File: config.mk
export PLATFORM = ihp-sg13g2
export DESIGN_NAME = kuznechik_key_sched
export DESIGN_NICKNAME = d
export VERILOG_FILES = /design/src/rtl/kuznechik_key_sched.sv
export SDC_FILE = /design/constraint.sdc
export NUM_CORES = 2
export LEC_CHECK = 0
export ABC_CLOCK_PERIOD_IN_PS = 2000
export BUFFER_PORTS_ARGS = -buffer_cell sg13g2_buf_2
export CAP_MARGIN = 20
export CORE_MARGIN = 18
export CORE_UTILIZATION = 58
export CTS_CLUSTER_SIZE = 4
export DETAILED_ROUTE_END_ITERATION = 7
export PLACE_DENSITY = 0.82
export SETUP_SLACK_MARGIN = 0.02
export SYNTH_ARGS = -nofsm -noshare
export SYNTH_HDL_FRONTEND = slang
export SYNTH_SLANG_ARGS = --single-unit
File: constraint.sdc
create_clock -name clk -period 2 [get_ports clk]
set_clock_uncertainty 0.15 [all_clocks]
set_input_delay 0.4 -clock clk [delete_from_list [all_inputs] [get_ports clk]]
set_output_delay 0.4 -clock clk [all_outputs]
set_load 0.01 [all_outputs]
File: src/rtl/kuznechik_key_sched.sv
// Kuznechik key-schedule controller: loads a 256-bit master key, runs the
// external key generator, captures its five key pairs into a 10 x 128-bit
// round-key store and serves the round keys K1..K10 by index.
module kuznechik_key_sched #(
   parameter int unsigned TIMEOUT = 1024
) (
   input  logic         clk,
   input  logic         rst_n,
   input  logic         load_valid,
   input  logic [255:0] master_key,
   output logic         load_ready,
   output logic         kg_rst_n,
   output logic         kg_en,
   output logic [255:0] kg_master_key,
   input  logic [255:0] kg_round_keys,
   input  logic         kg_ready,
   input  logic         kg_full_ready,
   input  logic         rk_rd_en,
   input  logic [3:0]   rk_idx,
   output logic [127:0] rk_data,
   output logic         rk_data_valid,
   output logic         keys_valid,
   output logic         busy,
   output logic         error
);

   localparam int unsigned TMO_W = $clog2(TIMEOUT);

   typedef enum logic [2:0] {
      S_IDLE,
      S_LOAD,
      S_RUN,
      S_DONE,
      S_ERR
   } state_t;

   state_t           state, state_next;
   logic [2:0]       pair_cnt, pair_cnt_next;
   logic [TMO_W-1:0] tmo_cnt, tmo_cnt_next;
   logic             accept;
   logic             capture;
   logic [3:0]       even_idx;
   logic [3:0]       odd_idx;
   logic [127:0]     key_store [10];

   // State-decoded outputs and the load handshake
   always_comb begin
      load_ready = (state == S_IDLE) || (state == S_DONE) || (state == S_ERR);
      kg_rst_n   = (state == S_RUN);
      kg_en      = (state == S_RUN);
      busy       = (state == S_LOAD) || (state == S_RUN);
      keys_valid = (state == S_DONE);
      error      = (state == S_ERR);
      accept     = load_valid && load_ready;
      even_idx   = {pair_cnt, 1'b0};
      odd_idx    = {pair_cnt, 1'b1};
   end

   // Next-state, pair capture and timeout evaluation
   always_comb begin
      state_next    = state;
      pair_cnt_next = pair_cnt;
      tmo_cnt_next  = tmo_cnt;
      capture       = 1'b0;
      case (state)
         S_IDLE, S_DONE, S_ERR: begin
            if (accept) begin
               state_next    = S_LOAD;
               pair_cnt_next = '0;
               tmo_cnt_next  = '0;
            end
         end
         S_LOAD: begin
            state_next = S_RUN;
         end
         S_RUN: begin
            tmo_cnt_next = tmo_cnt + 1'b1;
            if (kg_ready && (pair_cnt >= 3'd5)) begin
               state_next = S_ERR;
            end else begin
               if (kg_ready) begin
                  capture       = 1'b1;
                  pair_cnt_next = pair_cnt + 3'd1;
               end
               // completion judges the count including this cycle's capture
               if (kg_full_ready) begin
                  state_next = (pair_cnt_next == 3'd5) ? S_DONE : S_ERR;
               end else if (tmo_cnt == TMO_W'(TIMEOUT - 1)) begin
                  state_next = S_ERR;
               end
            end
         end
         default: state_next = S_IDLE;
      endcase
   end

   // Control state, counters and the registered generator key
   always_ff @(posedge clk) begin
      if (!rst_n) begin
         state         <= S_IDLE;
         pair_cnt      <= '0;
         tmo_cnt       <= '0;
         kg_master_key <= '0;
      end else begin
         state    <= state_next;
         pair_cnt <= pair_cnt_next;
         tmo_cnt  <= tmo_cnt_next;
         if (accept) begin
            kg_master_key <= master_key;
         end
      end
   end

   // Round-key store; intentionally not cleared, keys_valid gates all reads
   always_ff @(posedge clk) begin
      if (rst_n && capture) begin
         key_store[even_idx] <= kg_round_keys[255:128];
         key_store[odd_idx]  <= kg_round_keys[127:0];
      end
   end

   // Registered read port; data holds when no read is issued
   always_ff @(posedge clk) begin
      if (!rst_n) begin
         rk_data       <= '0;
         rk_data_valid <= 1'b0;
      end else if (rk_rd_en) begin
         if (keys_valid && !accept && (rk_idx <= 4'd9)) begin
            rk_data       <= key_store[rk_idx];
            rk_data_valid <= 1'b1;
         end else begin
            rk_data       <= '0;
            rk_data_valid <= 1'b0;
         end
      end else begin
         rk_data_valid <= 1'b0;
      end
   end

endmodule

==> flow_metrics.py <==
metrics = {
    "outcome": {
        "status": "finished with violations",
        "violations": "fanout limit",
    },
    "placed_design": {
        "place.port_buffers": 912,
        "dp_hpwl_um": 230000,
        "gp_congestion": 0.538,
    },
    "yosys": {
        "synth-simple-area-share": 0.0430,
        "yosysSeqAreaShare": 0.594,
        "synth_comb_area_leader": "multiplexers",
        "ys_seq_elements": 1681,
        "synth_xor_area_frac": 0.00105,
        "ys_types": 35,
        "synth_flop_cell": "dfrbpq_1",
        "synth_area_um2": 139000,
        "ys_warn_count": 1,
        "syn_avg_cell_area_um2": 25.7,
        "synth-compound-area-share": 0.0445,
        "synth_mux_area_frac": 0.255,
        "synth_top_cell_by_area": "dfrbpq_1",
        "yosys.area.top_type_share": 0.594,
        "synth.top_cells.by_area": "dfrbpq_1 (59%), mux2_1 (18%), mux4_1 (7.0%)",
        "syn-instance-count": 5398,
    },
    "setup_path": {
        "required_ps": 2180,
        "path_max_fanout": 8,
        "cp.arrival_ps": 2140,
        "crit_path_end_kind": "flip-flop",
        "path_class": "reg -> reg",
        "startpoint_type": "flip-flop",
    },
    "sta": {
        "whs_ps": 150,
        "tightest_slew_ps": 506,
        "rsz0062_at_grt": "true",
        "min_period_over_period": 0.982,
        "slew_violations": 0,
        "slew_headroom": 0.798,
        "hold_viol_final": 0,
        "setup_viol": 0,
        "clock.fmax_mhz": 509,
        "fanout_violations": 1,
        "finalCriticalPeriod_ps": 1960,
    },
    "routing": {
        "drt-wirelength-per-cell_um": 45.0,
        "antenna_left": 0,
        "wl_metal2_um": 199000,
        "dr_total_vias": 61245,
        "drtIter0Drc": 6410,
        "top_layer": "Metal5",
        "dr_wl_metal4_um": 51400,
        "dr.pass1.iters": 5,
        "vias_per_cell": 6.74,
        "routed_wl_um": 408000,
        "metal3_length_um": 156000,
        "drc": 0,
    },
    "worst_hold_path": {
        "min_path_type": "in -> reg",
    },
    "power": {
        "power.leakage_uw": 5.11,
        "powerDensity_nw_per_um2": 623,
        "peakVddDrop_mv": 48.4,
        "p_total_uw": 119000,
    },
    "clock_network": {
        "clk_latency_ps": 460,
        "cts_tree": "built",
        "cts_root_buf": "buf_16",
        "cts_buffer_depth": 4,
        "cts_sinks": 1681,
        "cts-buffers-inserted": 502,
        "cts.clk_slew.worst_paths_ps": 30,
        "htree_levels": 6,
    },
    "grt": {
        "grt_pass1_wl_um": 555000,
        "grt_pass1_vias": 60981,
        "gr-usage-all-layers": 0.179,
        "grt_overflow_total": 0,
        "grt_max_degree": 17,
        "antenna_found_initial": 3,
    },
    "die": {
        "die_h_um": 525,
        "rows": 129,
        "core_um2": 238000,
        "taps": 0,
        "die_w_um": 525,
        "die_area_um2": 275000,
        "pin_count": 913,
        "start_util": 0.582,
    },
    "flow_run": {
        "max_cap_violations": 0,
    },
    "final_layout": {
        "final_util": 0.802,
        "layout-drive-gt1-share": 0.199,
        "regArea_um2": 82400,
        "fill_cells": 6656,
        "syn_to_final_growth_pct": 37.8,
        "multiInputGateArea_um2": 47600,
        "fin_nets": 9574,
    },
}
metal layers:
metal / global-route usage / vias up
Metal3: 0.245 / 4690
Metal1: - / 26457
Metal4: 0.0482 / 322
Metal2: 0.442 / 29776
Metal5: 0.00206 / -
timing repair:
| item | in CTS | in global routing |
|---|---|---|
| endpoints found under the hold margin | 1536 | 0 |
| cloned | 0 | 0 |
| resized for setup | 0 | 37 |
| setup endpoints to repair | 12 | 794 |
| hold buffers | 512 | 0 |
| setup buffers | 1 | 9 |
| pin swaps | 1 | 5 |
per-stage QoR:
step           std cells  setup WS (ps)  TNS (ps)  instance area (µm²)
2_1_floorplan       7078            441         0               151000
3_3_place_gp        8021          -69.5     -2560               158000
3_5_place_dp        8026          -92.0     -2940               158000
4_1_cts             9070           52.2         0               191000
5_1_grt             9080          -22.1      -144               191000
6_report            9081           35.2         0               191000
state kept, by name (all words and copies together) (netlist names):
| register | flops |
|---|---|
| key_store | 1280 |
| rk_data | 128 |
| pair_cnt | 3 |
| kg_master_key | 256 |
| tmo_cnt | 10 |
| rk_data_valid | 1 |
| state | 3 |
cells by family (layout without fill, tap and decap cells):
logic type	after synthesis	in the layout
buffers and inverters	680	2681
DFF	1681	1681
muxes	1665	1665
and+or+nand+nor	707	707
AOI/OAI and AO/OA	654	654
other	1	1683
xor gates and xnor gates	10	10
worst max-delay path, stage by stage, from the launching register on:
cell      delay [ps]
dfrbpq_2         190
nor2b_2          140
nand2_2          130
inv_4             70
nand4_1          140
buf_2            160
nor3_2           160
buf_8            160
buf_1            110
buf_8            110
buf_8            100
mux2_1           220
synth_stat cells (2+ instances only):
cell,count
nand4_1,5
buf_8,114
nor4_1,4
nand2b_1,261
buf_4,62
nand3b_1,3
dfrbpq_1,1681
nor3_1,9
buf_2,82
a22oi_1,129
nor3_2,2
and2_1,5
xnor2_1,8
o21ai_1,133
buf_16,32
nand3_1,3
a21oi_1,390
nand2_1,262
xor2_1,2
buf_1,375
mux4_1,256
mux2_1,1409
nor2_1,19
inv_1,13
nor2b_1,129
worst paths after layout:
check / cells after the start / slack, ps / start / to
max: 11 / 40 / state[1] / key_store[5][110]
max reg2reg: 11 / 40 / state[1] / key_store[5][110]
min: 3 / 150 / rst_n / state[1]
min reg2reg: 1 / 160 / key_store[0][71] / key_store[0][71]
layout make-up:
class | instances | area share
inverters | 15 | 0.000466
clock buffers | 529 | 0.126
diodes | 2 | 0.0000570
flip-flops and latches | 1681 | 0.431
multi-input cells | 3036 | 0.250
tie cells | 1681 | 0.0639
repair buffers | 2135 | 0.129
clock inverters | 2 | 0.0000665
power breakdown:
group          total, µW  switching [µW]  internal (µW)
Combinational      11600            5540           6060
Clock              53200           14900          38300
Sequential         54100            2100          52000
Total             119000           22600          96300
placed cells by master, fill, tap and decap left out, drive strengths merged, types with 133 or more instances in the layout:
| master | count |
|---|---|
| a21oi | 390 |
| buf | 2152 |
| dfrbpq | 1681 |
| dlygate4sd3 | 512 |
| mux2 | 1409 |
| mux4 | 256 |
| nand2 | 263 |
| nand2b | 261 |
| o21ai | 133 |
| tiehi | 1681 |
Note: power is estimated with default switching activity, not from simulation.
